File: config.mk
export PLATFORM = asap7
export DESIGN_NAME = draw_sequencer
export DESIGN_NICKNAME = d
export VERILOG_FILES = /design/src/rtl/draw_pkg.sv /design/src/rtl/draw_sequencer_fill_scan.sv /design/src/rtl/draw_sequencer.sv
export SDC_FILE = /design/constraint.sdc
export NUM_CORES = 1
export LEC_CHECK = 0
export BUFFER_PORTS_ARGS = -buffer_cell BUFx2_ASAP7_75t_R
export CAP_MARGIN = 10
export CORE_MARGIN = 0.75
export CORE_UTILIZATION = 50
export CORNER = TC
export DETAILED_ROUTE_END_ITERATION = 8
export PLACE_DENSITY_LB_ADDON = 0.1
export RECOVER_POWER = 100
export SYNTH_ARGS = -nofsm -noshare
export SYNTH_HDL_FRONTEND = slang
export SYNTH_SLANG_ARGS = --single-unit
File: constraint.sdc
# times in ps, capacitances in fF
create_clock -name clk -period 750 [get_ports clk]
set_clock_uncertainty 10 [all_clocks]
set_input_delay 112.5 -clock clk [delete_from_list [all_inputs] [get_ports clk]]
set_output_delay 112.5 -clock clk [all_outputs]
set_load 2 [all_outputs]
File: src/rtl/draw_pkg.sv
// Shared types and screen defaults for the shape renderer control path.
package draw_pkg;

  localparam int SCREEN_W_DEF = 160;
  localparam int SCREEN_H_DEF = 120;

  typedef enum logic [2:0] {IDLE, CLEAR, LAUNCH, DRAW, DONE} state_t;

  typedef struct packed {
    logic [2:0] colour;
    logic [7:0] cx;
    logic [6:0] cy;
    logic [7:0] diam;
  } shape_params_t;

endpackage

File: src/rtl/draw_sequencer_fill_scan.sv
// Column-major raster counter: y sweeps fastest, x advances when y wraps.
module fill_scan
  import draw_pkg::*;
#(
  parameter int SCREEN_W = SCREEN_W_DEF,
  parameter int SCREEN_H = SCREEN_H_DEF,
  localparam int XW = $clog2(SCREEN_W),
  localparam int YW = $clog2(SCREEN_H)
) (
  input  logic          clk,
  input  logic          rst,
  input  logic          en,
  input  logic          first,
  output logic          last,
  output logic [XW-1:0] x,
  output logic [YW-1:0] y
);

  localparam logic [XW-1:0] XMAX = XW'(SCREEN_W - 1);
  localparam logic [YW-1:0] YMAX = YW'(SCREEN_H - 1);

  assign last = (x == XMAX) && (y == YMAX);

  // first parks the scan at the origin so every fill starts from (0,0)
  always_ff @(posedge clk) begin
    if (rst || first) begin
      x <= '0;
      y <= '0;
    end else if (en) begin
      if (y == YMAX) begin
        y <= '0;
        x <= last ? '0 : x + 1'b1;
      end else begin
        y <= y + 1'b1;
      end
    end
  end

endmodule

File: src/rtl/draw_sequencer.sv
// Sequences clear-then-draw for the reuleaux drawer and muxes both pixel
// streams onto the single VGA plot port, clipping off-screen drawer pixels.
module draw_sequencer
  import draw_pkg::*;
#(
  parameter int         SCREEN_W    = SCREEN_W_DEF,
  parameter int         SCREEN_H    = SCREEN_H_DEF,
  parameter logic [2:0] BG_COLOUR   = 3'b000,
  parameter bit         AUTO_REDRAW = 1'b1
) (
  input  logic       clk,
  input  logic       rst,
  input  logic       go,
  input  logic [2:0] colour,
  input  logic [7:0] centre_x,
  input  logic [6:0] centre_y,
  input  logic [7:0] diameter,
  output logic       shape_start,
  output logic [2:0] shape_colour,
  output logic [7:0] shape_cx,
  output logic [6:0] shape_cy,
  output logic [7:0] shape_diam,
  input  logic       shape_done,
  input  logic [7:0] shape_x,
  input  logic [6:0] shape_y,
  input  logic [2:0] shape_pcol,
  input  logic       shape_plot,
  output logic [7:0] vga_x,
  output logic [6:0] vga_y,
  output logic [2:0] vga_colour,
  output logic       vga_plot,
  output logic       busy,
  output logic       done
);

  localparam int XW = $clog2(SCREEN_W);
  localparam int YW = $clog2(SCREEN_H);
  localparam logic [8:0] X_LIM = 9'(SCREEN_W);
  localparam logic [7:0] Y_LIM = 8'(SCREEN_H);

  state_t        state;
  shape_params_t params_q;
  shape_params_t req;
  logic          params_changed;
  logic          on_screen;
  logic          scan_last;
  logic [XW-1:0] scan_x;
  logic [YW-1:0] scan_y;

  assign req            = {colour, centre_x, centre_y, diameter};
  assign params_changed = (req != params_q);
  assign on_screen      = ({1'b0, shape_x} < X_LIM) && ({1'b0, shape_y} < Y_LIM);

  assign shape_colour = params_q.colour;
  assign shape_cx     = params_q.cx;
  assign shape_cy     = params_q.cy;
  assign shape_diam   = params_q.diam;

  fill_scan #(
    .SCREEN_W(SCREEN_W),
    .SCREEN_H(SCREEN_H)
  ) u_scan (
    .clk  (clk),
    .rst  (rst),
    .en   (state == CLEAR),
    .first(state != CLEAR),
    .last (scan_last),
    .x    (scan_x),
    .y    (scan_y)
  );

  always_ff @(posedge clk) begin
    if (rst) begin
      state       <= IDLE;
      params_q    <= '0;
      shape_start <= 1'b0;
      vga_x       <= '0;
      vga_y       <= '0;
      vga_colour  <= '0;
      vga_plot    <= 1'b0;
      busy        <= 1'b0;
      done        <= 1'b0;
    end else begin
      case (state)
        IDLE: begin
          vga_plot <= 1'b0;
          if (go) begin
            params_q <= req;
            state    <= CLEAR;
            busy     <= 1'b1;
          end
        end
        CLEAR: begin
          vga_x      <= 8'(scan_x);
          vga_y      <= 7'(scan_y);
          vga_colour <= BG_COLOUR;
          vga_plot   <= 1'b1;
          if (scan_last) state <= LAUNCH;
        end
        LAUNCH: begin
          vga_plot    <= 1'b0;
          shape_start <= 1'b1;
          state       <= DRAW;
        end
        // drawer pixels pass through one register; the done-cycle pixel still lands
        DRAW: begin
          vga_x      <= shape_x;
          vga_y      <= shape_y;
          vga_colour <= shape_pcol;
          vga_plot   <= shape_plot && on_screen;
          if (shape_done) begin
            shape_start <= 1'b0;
            state       <= DONE;
            busy        <= 1'b0;
            done        <= 1'b1;
          end
        end
        DONE: begin
          vga_plot <= 1'b0;
          if (AUTO_REDRAW && params_changed) begin
            params_q <= req;
            state    <= CLEAR;
            busy     <= 1'b1;
            done     <= 1'b0;
          end else if (!go) begin
            state <= IDLE;
            done  <= 1'b0;
          end
        end
        default: state <= IDLE;
      endcase
    end
  end

endmodule

-- After elaboration in Yosys (flattened, before gate mapping)
Cells that the tools add are included.
- add/subtract/negate cells: 2
- magnitude comparators: 2
- eq/ne operators: 13
- mux-type cells: 24
- reductions and logical operators: 18
- operators with widths (cell ; number):
    26-bit 2-to-1 mux ; 2
    26-bit one-hot mux with 2 select lines ; 1
    26-bit inequality test ; 1
    8-bit one-hot mux with 2 select lines ; 1
    3-bit 2-to-1 mux ; 5
    3-bit one-hot mux with 5 select lines ; 1
    7-bit one-hot mux with 2 select lines ; 1
    8-bit by 1-bit adder with 8-bit output (second input constant) ; 1
    8-bit equality test (second input constant) ; 1
    8-bit less-than comparator (second input constant) ; 1
    8-bit 2-to-1 mux ; 1
    2-bit inequality test (second input constant) ; 4
    4-bit AND reduction ; 2
    2-bit nonzero test ; 4
    7-bit by 1-bit adder with 7-bit output (second input constant) ; 1
    7-bit equality test (second input constant) ; 1
    7-bit less-than comparator (second input constant) ; 1
    7-bit 2-to-1 mux ; 1
    3-bit by 2-bit equality test with 1-bit output (second input constant) ; 2
    1-bit 2-to-1 mux ; 6
    1-bit one-hot mux with 3 select lines ; 2
    3-bit one-hot mux with 2 select lines ; 1
    3-bit AND reduction ; 2
    3-bit nonzero test ; 2
    10 further kinds ; 14
- register bits after elaboration: 66
- output and inout port bits: 48

-- Depth between registers and ports, before layout
Gate-level depths: netlist (run 1).
- depth in word-level cells: 4
- mapped depth: 8
- mapped depth without buffers: 6

-- Modules after synthesis
From an unflattened synthesis (run 1), not the netlist that was laid out.
- cell total of the unflattened synthesis: 424
- area, all modules: 53.319 um^2
- modules (own cells, without submodules) (module ; instances ; cells an instance ; area an instance (um^2) ; seq. area each (um^2)):
    draw_sequencer ; 1 ; 322 ; 40.357 ; 14.872
    fill_scan ; 1 ; 102 ; 12.962 ; 4.374

-- Worst setup path before layout (run 1)
Ideal clock, no wire load.
- path kind: input port to flip-flop
- from: input centre_x[0]
- to: register params_q, in the netlist shape_cx[5]
- library setup time: 20.1 ps
- arrival: 353.9 ps
- data required time: 719.9 ps
- slack: 366.0 ps
- cell stages on the path: 8
- buffers on the path: 2
- cells stage by stage: XNOR2x2 > OR4x1 > OR4x1 > OR3x1 > BUFx6f > NAND2x2 > BUFx6f > OA211x2
- word-level cells in the longest chain between the ends: 3
- ends and longest elaborated chain (element ; line ; RTL):
    start, declared ; draw_sequencer.sv:15 ; input logic [7:0] centre_x,
    26-bit inequality test ; draw_sequencer.sv:51 ; assign params_changed = (req != params_q);
    2-bit inequality test (no line) ; n/a ;
    3-bit AND reduction (no line) ; n/a ;
    end signal, assigned ; draw_sequencer.sv:88 ; params_q <= req;
    end signal, assigned ; draw_sequencer.sv:121 ; params_q <= req;
    end, declared ; draw_sequencer.sv:42 ; shape_params_t params_q;
Every way passes these cells.
A chain may end at the register's enable or synchronous reset.

-- Worst setup path after layout (run 1)
- from: input centre_x[0]
- to: register params_q, in the netlist shape_colour[0]
The elaborated chain is that of the path after synthesis.

==> results of run 1 <==
power groups by stage:
stage                     Combinational, uW  Clock, uW  Sequential, uW
after global placement                  179          0             170
after global routing                    188       94.4             167
after detailed placement                180          0             170
after CTS                               180       91.2             166
after floorplan                         150          0             165
final                                   179       90.3             165
routing by layer:
layer	wire (um)	vias up	global-route usage
M7	0	-	0
M4	55	80	0.0211
M2	400	1869	0.212
M3	435	203	0.168
M6	0	0	0
M5	61	0	0.0455
M1	-	1434	-
flip-flops by register name, indices dropped and copies added, names as in the netlist, 3 cells and up:
signal,count
vga_colour,3
vga_x,8
vga_y,7
shape_colour,3
shape_cy,7
u_scan.y,7
shape_diam,8
state,3
shape_cx,8
u_scan.x,8
cell families after synthesis:
family,Yosys count
XOR/XNOR,33
AND/OR/NAND/NOR,84
flip-flops,66
buffers and inverters,82
AO/OA/AOI/OAI,106
layout by cell type (no fill, tap or decap), types with 8 or more instances in the layout:
master and n:
AND2x2 11, AND3x1 12, AO21x1 31, AOI211x1 15, BUFx2 106, DFFHQNx1 66, INVx1 59, NAND2x1 24
OA211x2 43, OR3x1 12, OR4x1 15, XNOR2x2 24, XOR2x2 8
path summary, 6_finish.rpt:
path | startpoint | end | cells after the start
hold / removal | vga_x[3]$_SDFFE_PP0P_ | vga_x[3]$_SDFFE_PP0P_ | 1
hold reg to reg | vga_x[3]$_SDFFE_PP0P_ | vga_x[3]$_SDFFE_PP0P_ | 1
setup reg to reg | shape_cx[0]$_SDFFE_PP0P_ | shape_colour[0]$_SDFFE_PP0P_ | 6
setup / recovery | centre_x[0] | shape_colour[0]$_SDFFE_PP0P_ | 7
layout make-up:
cell class	count	area, um2	share of cell area
clock buffer	14	2.06	0.0352
clock inverter	1	0.0729	0.00125
inverter	59	2.58	0.0442
multi-input combinational	223	25.3	0.433
sequential	66	19.2	0.329
tap	72	2.10	0.0359
timing repair buffer	97	7.07	0.121
metrics by stage:
step                      total power [uW]  hold WS (ps)  utilization
after detailed placement               350          47.8        0.587
after floorplan                        315          46.4            -
final                                  434          46.9        0.609
after global routing                   449          49.6        0.609
after global placement                 349          48.1        0.587
after CTS                              437          47.8        0.609
synth_stat cells, drive strengths merged:
library cell / number / area [um2]
BUF: 23 / 2.07
AO21: 31 / 2.71
AND2: 11 / 0.962
OR2: 3 / 0.262
AO32: 1 / 0.117
OAI21: 4 / 0.467
AOI21: 3 / 0.350
AND4: 4 / 0.408
INV: 59 / 2.58
OR3: 12 / 1.05
XOR2: 8 / 1.28
AO221: 1 / 0.146
AOI221: 1 / 0.204
AND3: 12 / 1.05
DFFHQN: 66 / 19.2
AOI22: 1 / 0.146
NAND2: 24 / 2.16
OA21: 6 / 0.612
XNOR2: 25 / 4.02
AOI211: 15 / 2.62
NOR2: 3 / 0.262
OR4: 15 / 1.53
OA211: 43 / 5.02
worst register-to-register path, stage by stage (launching register included):
cell and delay, ps:
DFFHQNx1 62, XNOR2x2 38, OR4x1 39, OR4x1 48, OR3x1 100, NAND2x1 137
OA211x2 59
==> impl_metrics.csv, run 1 <==
group,metric,value,unit
status,status,"finished, final reports clean",
pwr,leakagePower,0.0494,uW
clock_network,numCtsBuffers,9,
floorplan,die_x,11.4,um
worst_setup_path,path_delay_family,"simple AND/OR/NAND/NOR gates",
sta,post-route-period-util,0.680,
grt,grt_max_degree,37,
worst_setup_path,crit_top_cell,"OR4x1",
place,dp.cells,517,
grt,track_usage,0.0907,
worst_setup_path,slowest_stage,"NAND2x1",
logic_synthesis,yosys.area_share.simple,0.156,
worst_setup_path,crit_type,"in2reg",
layout,fillers,557,
clock_network,clk_latency,63,ps
floorplan,core,96.1,um2
logic_synthesis,synth_compound_area_frac,0.251,
clock_network,postCtsSetupBuffers,0,
job,cap_violations,0,
pwr,internal-power,291,uW
place,gp_congestion,0.542,
place,hpwl,696,um
sta,finalSetupTns,0,ps
grt,grt_pass1_vias,3509,
grt,grt_pass1_wl,1.57,mm
place,placed_area,56.4,um2
detailed_routing,wl_per_cell,1.79,um
pwr,swShare,0.329,
worst_setup_path,end_kind,"register",
detailed_routing,viasPerCell,6.74,
detailed_routing,first_iter_violations,98,
worst_setup_path,reg2reg_slack,244,ps
clock_network,cts_tree,"done",
floorplan,die-area,131,um2
grt,overflow,0,
sta,finalCriticalPeriod,510,ps
logic_synthesis,ys_seq_elements,66,
detailed_routing,drc_errors,0,
sta,finalSetupViolCount,0,
layout,antenna_cells,0,
sta,rsz0062_at_grt,"no",
clock_network,root_buffer,"BUFx2",
layout,syn2layout_area_growth,18.6,%
logic_synthesis,synthAdderAreaFrac,0,
logic_synthesis,synth_cell_type_count,27,
worst_setup_path,path_cells,"BUFx2, XNOR2x2, OR4x1, OR4x1, OR3x1, NAND2x1, OA211x2",
worst_setup_path,cp-start-kind,"input port",
place,numPortBuffers,96,
floorplan,row_count,36,
sta,worstMarginPinSlew,206,ps
place,dp_slack,225,ps
pwr,power_per_cell_area,7430,mW/mm2
worst_setup_path,critPathMaxFanout,27,
logic_synthesis,synth_comb_area_leader,"compound AO/OA/AOI/OAI gates",
layout,nets,505,
clock_network,cts_resized,0,
floorplan,start_util,0.513,
floorplan,ios,97,
logic_synthesis,yosys_warnings,1,
logic_synthesis,synth_xor_area_frac,0.108,
sta,hold_viol,0,
detailed_routing,dr.pass1.iters,4,
logic_synthesis,syn-cell-area,49.3,um2
sta,final_max_slew_viol_count,0,
sta,fin_ws,240,ps
detailed_routing,ant_nets,0,
detailed_routing,via_count,3586,
worst_setup_path,critPathRequiredTime,786,ps
logic_synthesis,netlist_instances,371,
logic_synthesis,seq_area_frac_synth,0.391,
pwr,p_sw,143,uW
sta,slew_headroom,0.356,
layout,drive_gt1_frac,0.450,
sta,fmax,1960,MHz
worst_setup_path,path_buf_inv,1,
worst_setup_path,cpPeakStageDelay,135,ps
logic_synthesis,avgSynthCellArea,0.133,um2
clock_network,clock_path_buffers,2,
logic_synthesis,synth_nets,420,
layout,stdcell_count,532,
worst_setup_path,critPathArrivalTime,546,ps
min_path,worst_hold_path_type,"reg2reg",
clock_network,hold_buffers,0,
layout,finish.instance_area,58.5,um2
pwr,ir_drop,0.00175,V
pwr,pwr-share-seq,0.381,
clock_network,clk_pin_slew,33,ps
clock_network,clock_sinks,66,
detailed_routing,wl,954,um
clock_network,cts.htree.levels,3,
floorplan,die_y,11.4,um
pwr,p_clk_frac,0.208,
pwr,combPwrFrac,0.411,
Power figures use the tool's default switching activity.
==> inputs of run 2 (changes only) <==
--- a/config.mk
+++ b/config.mk
@@ -5,6 +5,7 @@
 export SDC_FILE = /design/constraint.sdc
 export NUM_CORES = 1
 export LEC_CHECK = 0
+export ABC_AREA = 1
 export BUFFER_PORTS_ARGS = -buffer_cell BUFx2_ASAP7_75t_R
 export CAP_MARGIN = 10
 export CORE_MARGIN = 0.75
==> constraint.sdc (replaced) <==
# times in ps, capacitances in fF
create_clock -name clk -period 420 [get_ports clk]
set_clock_uncertainty 10 [all_clocks]
set_input_delay 63 -clock clk [delete_from_list [all_inputs] [get_ports clk]]
set_output_delay 63 -clock clk [all_outputs]
set_load 2 [all_outputs]
==> impl_metrics.csv, run 2 <==
group,metric,value,unit
place,hpwl,811,um
layout,syn2layout_area_growth,16.3,%
pwr,swShare,0.336,
sta,fmax,2760,MHz
pwr,power_per_cell_area,8060,mW/mm2
logic_synthesis,synth_nets,508,
layout,antenna_cells,0,
floorplan,row_count,39,
logic_synthesis,ys_top_cells_by_area,"DFFHQNx1 (33%), NAND2x2 (7.7%), XOR2x2 (7.7%)",
sta,slew_headroom,0.534,
clock_network,clk_latency,62,ps
worst_setup_path,critPathMaxFanout,16,
place,numPortBuffers,96,
detailed_routing,wl,1.08,mm
sta,finalCriticalPeriod,362,ps
logic_synthesis,yosysMostFrequentCell,"INVx1",
floorplan,die_y,12.3,um
pwr,p_clk_frac,0.269,
logic_synthesis,yosys_warnings,1,
logic_synthesis,syn-cell-area,58.5,um2
logic_synthesis,yosys.area.top_type,"DFFHQNx1",
clock_network,hold_buffers,0,
grt,grt_pass1_vias,4182,
detailed_routing,via_count,4019,
job,cap_violations,0,
sta,final_max_slew_viol_count,0,
detailed_routing,wl_m2,403,um
detailed_routing,dr_wl_m3,543,um
grt,grt_pass1_wl,1.79,mm
grt,grt_max_degree,29,
clock_network,numCtsBuffers,9,
sta,finalSetupViolCount,0,
floorplan,start_util,0.514,
pwr,internal-power,364,uW
logic_synthesis,seq_area_frac_synth,0.329,
floorplan,die_x,12.3,um
floorplan,ios,97,
worst_setup_path,worstRegToRegCells,8,
clock_network,clock_path_buffers,2,
sta,worstMarginPinSlew,149,ps
clock_network,cts_tree,"done",
detailed_routing,dr.pass1.iters,3,
clock_network,cts_resized,0,
clock_network,postCtsSetupBuffers,0,
worst_setup_path,cp-start-kind,"register",
status,status,"finished, final reports clean",
detailed_routing,first_iter_violations,49,
logic_synthesis,avgSynthCellArea,0.127,um2
pwr,ir_drop,0.00361,V
logic_synthesis,ys_seq_elements,66,
clock_network,cts.htree.levels,3,
pwr,pwr-share-seq,0.401,
logic_synthesis,synth_cell_type_count,30,
worst_setup_path,critPathRequiredTime,466,ps
sta,fin_ws,57.8,ps
detailed_routing,wl_m4,86,um
pwr,leakagePower,0.0589,uW
worst_setup_path,end_kind,"register",
layout,final_cell_mix,"BUFx2 (101), INVx1 (77), DFFHQNx1 (66)",
detailed_routing,drc_errors,0,
grt,track_usage,0.0915,
place,dp_slack,82.3,ps
logic_synthesis,netlist.area_leader.share,0.329,
min_path,worstHoldPathCells,3,
sta,rsz0062_at_grt,"no",
sta,hold_viol,0,
logic_synthesis,synthTopCellsByCount,"INVx1 (75), DFFHQNx1 (66), NAND2x1 (35)",
logic_synthesis,async_flop_share,0,
layout,drive_gt1_frac,0.388,
sta,finalSetupTns,0,ps
floorplan,core,114,um2
layout,nets,605,
sta,post-route-period-util,0.862,
grt,overflow,0,
detailed_routing,viasPerCell,6.30,
detailed_routing,wl_per_cell,1.69,um
logic_synthesis,synth-main-ff-cell,"DFFHQNx1",
pwr,p_sw,184,uW
clock_network,root_buffer,"BUFx4",
worst_setup_path,crit_type,"reg2reg",
logic_synthesis,netlist_instances,459,
pwr,combPwrFrac,0.330,
clock_network,clk_pin_slew,21,ps
min_path,worst_hold_path_type,"in2reg",
floorplan,die-area,152,um2
place,gp_congestion,0.531,
worst_setup_path,critPathArrivalTime,408,ps
clock_network,clock_sinks,66,
detailed_routing,ant_nets,0,
layout,final_common_cell,"BUFx2",
-- run 2: changes by cell type after synthesis, moves of 12 or more --
cell,change
NOR2x1,+21
AOI21x1,+28
XOR2x2,+20
NAND2x1,+12
NAND2x2,+30
XNOR2x2,-16
OA211x2,-40
AOI211x1,-15
OAI21x1,+27
OR4x1,-14
INVx1,+16
-- run 2: cell families after synthesis --
family,share of synthesized area
compound gates,0.215
buf+inv,0.0885
xor+xnor,0.0988
flops,0.329
simple gates,0.268
-- run 2: critical path: stages (launching register included) --
cell and delay (ps):
DFFHQNx1 69, INVx1 66, AND3x1 44, INVx1 28, NOR2x1 39, INVx2 26
OR3x1 42, OAI21x1 18, AOI21x1 12
-- run 2: metrics by stage --
stage / instance area, um2 / hold WS (ps) / std cells / utilization / total power, uW
after detailed placement: 66.8 / 56.7 / 623 / 0.587 / 415
final: 68.0 / 15.1 / 638 / 0.598 / 548
after CTS: 68.7 / 13.4 / 638 / 0.604 / 557
after global placement: 66.8 / 56.3 / 623 / 0.587 / 413
after floorplan: 58.5 / 53.4 / 459 / - / 381
after global routing: 68.0 / 11.1 / 638 / 0.598 / 567
-- run 2: path summary, 6_finish.rpt --
path	slack, ps	start	end
max	58	state[0]$_SDFFE_PP0P_	u_scan.x[5]$_SDFFE_PP0P_
min	15	centre_x[4]	shape_cx[4]$_SDFFE_PP0P_
max reg2reg	58	state[0]$_SDFFE_PP0P_	u_scan.x[5]$_SDFFE_PP0P_
min reg2reg	57	shape_start$_SDFFE_PP0P_	shape_start$_SDFFE_PP0P_
-- run 2: power by group through the flow --
stage               Sequential [uW]  Combinational [uW]  Clock, uW
finish                          220                 181        147
global route                    221                 191        156
CTS                             220                 187        149
detailed placement              228                 187          0
global placement                228                 186          0
floorplan                       226                 155          0
-- run 2: layout make-up --
type                       count  area [um2]
fill                         659        45.7
multi-input combinational    297        33.4
sequential                    66        19.2
timing repair buffer         103        7.63
inverter                      79        3.53
tap                           78        2.27
clock buffer                  15        1.88
-- run 2: per-layer routing --
metal  global-route usage  share of wire  vias up
M7                      0              0        -
M5                 0.0362          0.039        0
M6                      0              0        0
M3                  0.193           0.50      201
M4                 0.0312          0.080       60
M2                  0.186           0.37     2097
M1                      -              -     1661
==> inputs of run 3 (changes only) <==
==> constraint.sdc (replaced) <==
# times in ps, capacitances in fF
create_clock -name clk -period 350 [get_ports clk]
set_clock_uncertainty 10 [all_clocks]
set_input_delay 52.5 -clock clk [delete_from_list [all_inputs] [get_ports clk]]
set_output_delay 52.5 -clock clk [all_outputs]
set_load 2 [all_outputs]
==> impl_metrics.csv, run 3 (synthesized netlist as in run 2, its figures left out) <==
group,metric,value,unit
grt,grt_pass1_vias,4111,
clock_network,clk_pin_slew,22,ps
clock_network,root_buffer,"BUFx4",
sta,hold_viol,0,
detailed_routing,wl_m4,86,um
worst_setup_path,critPathRequiredTime,399,ps
detailed_routing,first_iter_violations,68,
sta,finalSetupTns,0,ps
floorplan,die_y,12.3,um
layout,final_cell_mix,"BUFx2 (102), INVx1 (76), DFFHQNx1 (66)",
place,hpwl,829,um
detailed_routing,via_count,3940,
sta,finalSetupViolCount,0,
sta,worstMarginPinSlew,137,ps
pwr,ir_drop,0.00432,V
min_path,hold_path_end,"shape_cy[4]$_SDFFE_PP0P_",
detailed_routing,wl_m2,412,um
clock_network,clock_path_buffers,2,
min_path,worst_hold_path_type,"in2reg",
worst_setup_path,cpPeakStageDelay,66,ps
pwr,leakagePower,0.0594,uW
floorplan,core,114,um2
detailed_routing,wl_per_cell,1.68,um
layout,nets,609,
worst_setup_path,slowest_stage,"DFFHQNx1",
place,dp_slack,33.2,ps
clock_network,postCtsSetupBuffers,0,
floorplan,die-area,152,um2
worst_setup_path,end_kind,"register",
place,dp.cells,626,
clock_network,clock_sinks,66,
worst_setup_path,critPathArrivalTime,366,ps
place,placed_area,67.1,um2
worst_setup_path,critPathMaxFanout,27,
clock_network,clk_latency,62,ps
layout,drive_gt1_frac,0.405,
sta,fmax,3160,MHz
floorplan,ios,97,
sta,fin_ws,33.4,ps
grt,grt_pass1_wl,1.83,mm
grt,use_m4,0.0304,
worst_setup_path,r2r_start,"shape_cy[1]$_SDFFE_PP0P_",
grt,grt_max_degree,29,
min_path,worstHoldStart,"centre_y[4]",
worst_setup_path,cp-start-kind,"register",
worst_setup_path,reg2reg_slack,33,ps
place,numPortBuffers,96,
worst_setup_path,path_delay_family,"simple AND/OR/NAND/NOR gates",
clock_network,cts.htree.levels,3,
layout,stdcell_count,643,
detailed_routing,viasPerCell,6.13,
detailed_routing,dr_wl_m3,533,um
worst_setup_path,worstRegToRegCells,10,
sta,final_max_slew_viol_count,0,
status,status,"finished, final reports clean",
layout,syn2layout_area_growth,17.3,%
grt,grt_util_m3,0.191,
floorplan,start_util,0.514,
min_path,worstHoldPathCells,3,
grt,track_usage,0.0943,
layout,ff_latch_area,19.2,um2
worst_setup_path,path_cells,"XOR2x2, NAND2x1, NOR2x1, NAND2x2, NOR2x2, NAND3x1, INVx5, BUFx3, AO21x1, AND2x2",
layout,fin_util,0.603,
job,cap_violations,0,
worst_setup_path,path_buf_inv,2,
clock_network,numCtsBuffers,9,
pwr,power_per_cell_area,9530,mW/mm2
layout,finish.instance_area,68.6,um2
sta,finalCriticalPeriod,317,ps
sta,rsz0062_at_grt,"no",
clock_network,cts_tree,"done",
detailed_routing,dr.pass1.iters,4,
detailed_routing,ant_nets,0,
grt,overflow,0,
sta,slew_headroom,0.573,
sta,post-route-period-util,0.905,
place,gp_congestion,0.547,
floorplan,die_x,12.3,um
detailed_routing,drc_errors,0,
worst_setup_path,crit_type,"reg2reg",
floorplan,row_count,39,
layout,antenna_cells,0,
grt,use_m2,0.198,
detailed_routing,wl,1.08,mm
layout,fillers,629,
worst_setup_path,r2r-end,"state[2]$_SDFFE_PP0P_",
layout,final_common_cell,"BUFx2",
layout,multi_input_area,33.8,um2
grt,top_usage_layer,"M2",
==> run 3: layout make-up <==
class                   count  share of cell area
flip-flops and latches     66               0.281
well taps                  78              0.0332
inverters                  79              0.0517
multi-input cells         297               0.493
repair buffers            107               0.116
clock buffers              16              0.0259
==> run 3: stage by stage <==
stage          hold slack (ps)  power [uW]
5_1_grt                  0.323         678
6_report                  4.26         653
2_1_floorplan             49.2         457
3_5_place_dp              56.8         500
3_3_place_gp              56.3         498
4_1_cts                   2.36         660
==> run 3: worst max-delay path by stage <==
stage | start | end | slack (ps) | depth (start not counted)
2_1_floorplan | shape_diam[0]$_SDFFE_PP0P_ | shape_cx[0]$_SDFFE_PP0P_ | 45 | 11
3_3_place_gp | centre_y[3] | busy$_SDFFE_PP0P_ | 35 | 11
4_1_cts | shape_cy[1]$_SDFFE_PP0P_ | shape_diam[3]$_SDFFE_PP0P_ | 44 | 11
3_5_place_dp | centre_x[5] | busy$_SDFFE_PP0P_ | 33 | 11
5_1_grt | shape_diam[0]$_SDFFE_PP0P_ | shape_diam[3]$_SDFFE_PP0P_ | 23 | 11
6_report | shape_cy[1]$_SDFFE_PP0P_ | state[2]$_SDFFE_PP0P_ | 33 | 10
==> run 3: timing repair <==
item,in CTS,in global routing
hold buffers,0,1
resized for setup,0,0
hold endpoints to repair,0,1
==> run 3: worst min-delay path: stages <==
cell and delay, ps:
BUFx2 18, NAND2x2 12, AOI21x1 9
==> run 3: power breakdown <==
part           internal (uW)  switching [uW]
logic                   89.4             133
clock network           86.7            80.2
registers                250            13.6
total                    426             227
==> run 3: per-layer routing <==
layer  share of wire  up-vias
M5             0.047        0
M3              0.49      171
M1                 -     1670
M7                 0        -
M6                 0        0
M2              0.38     2042
M4             0.079       57
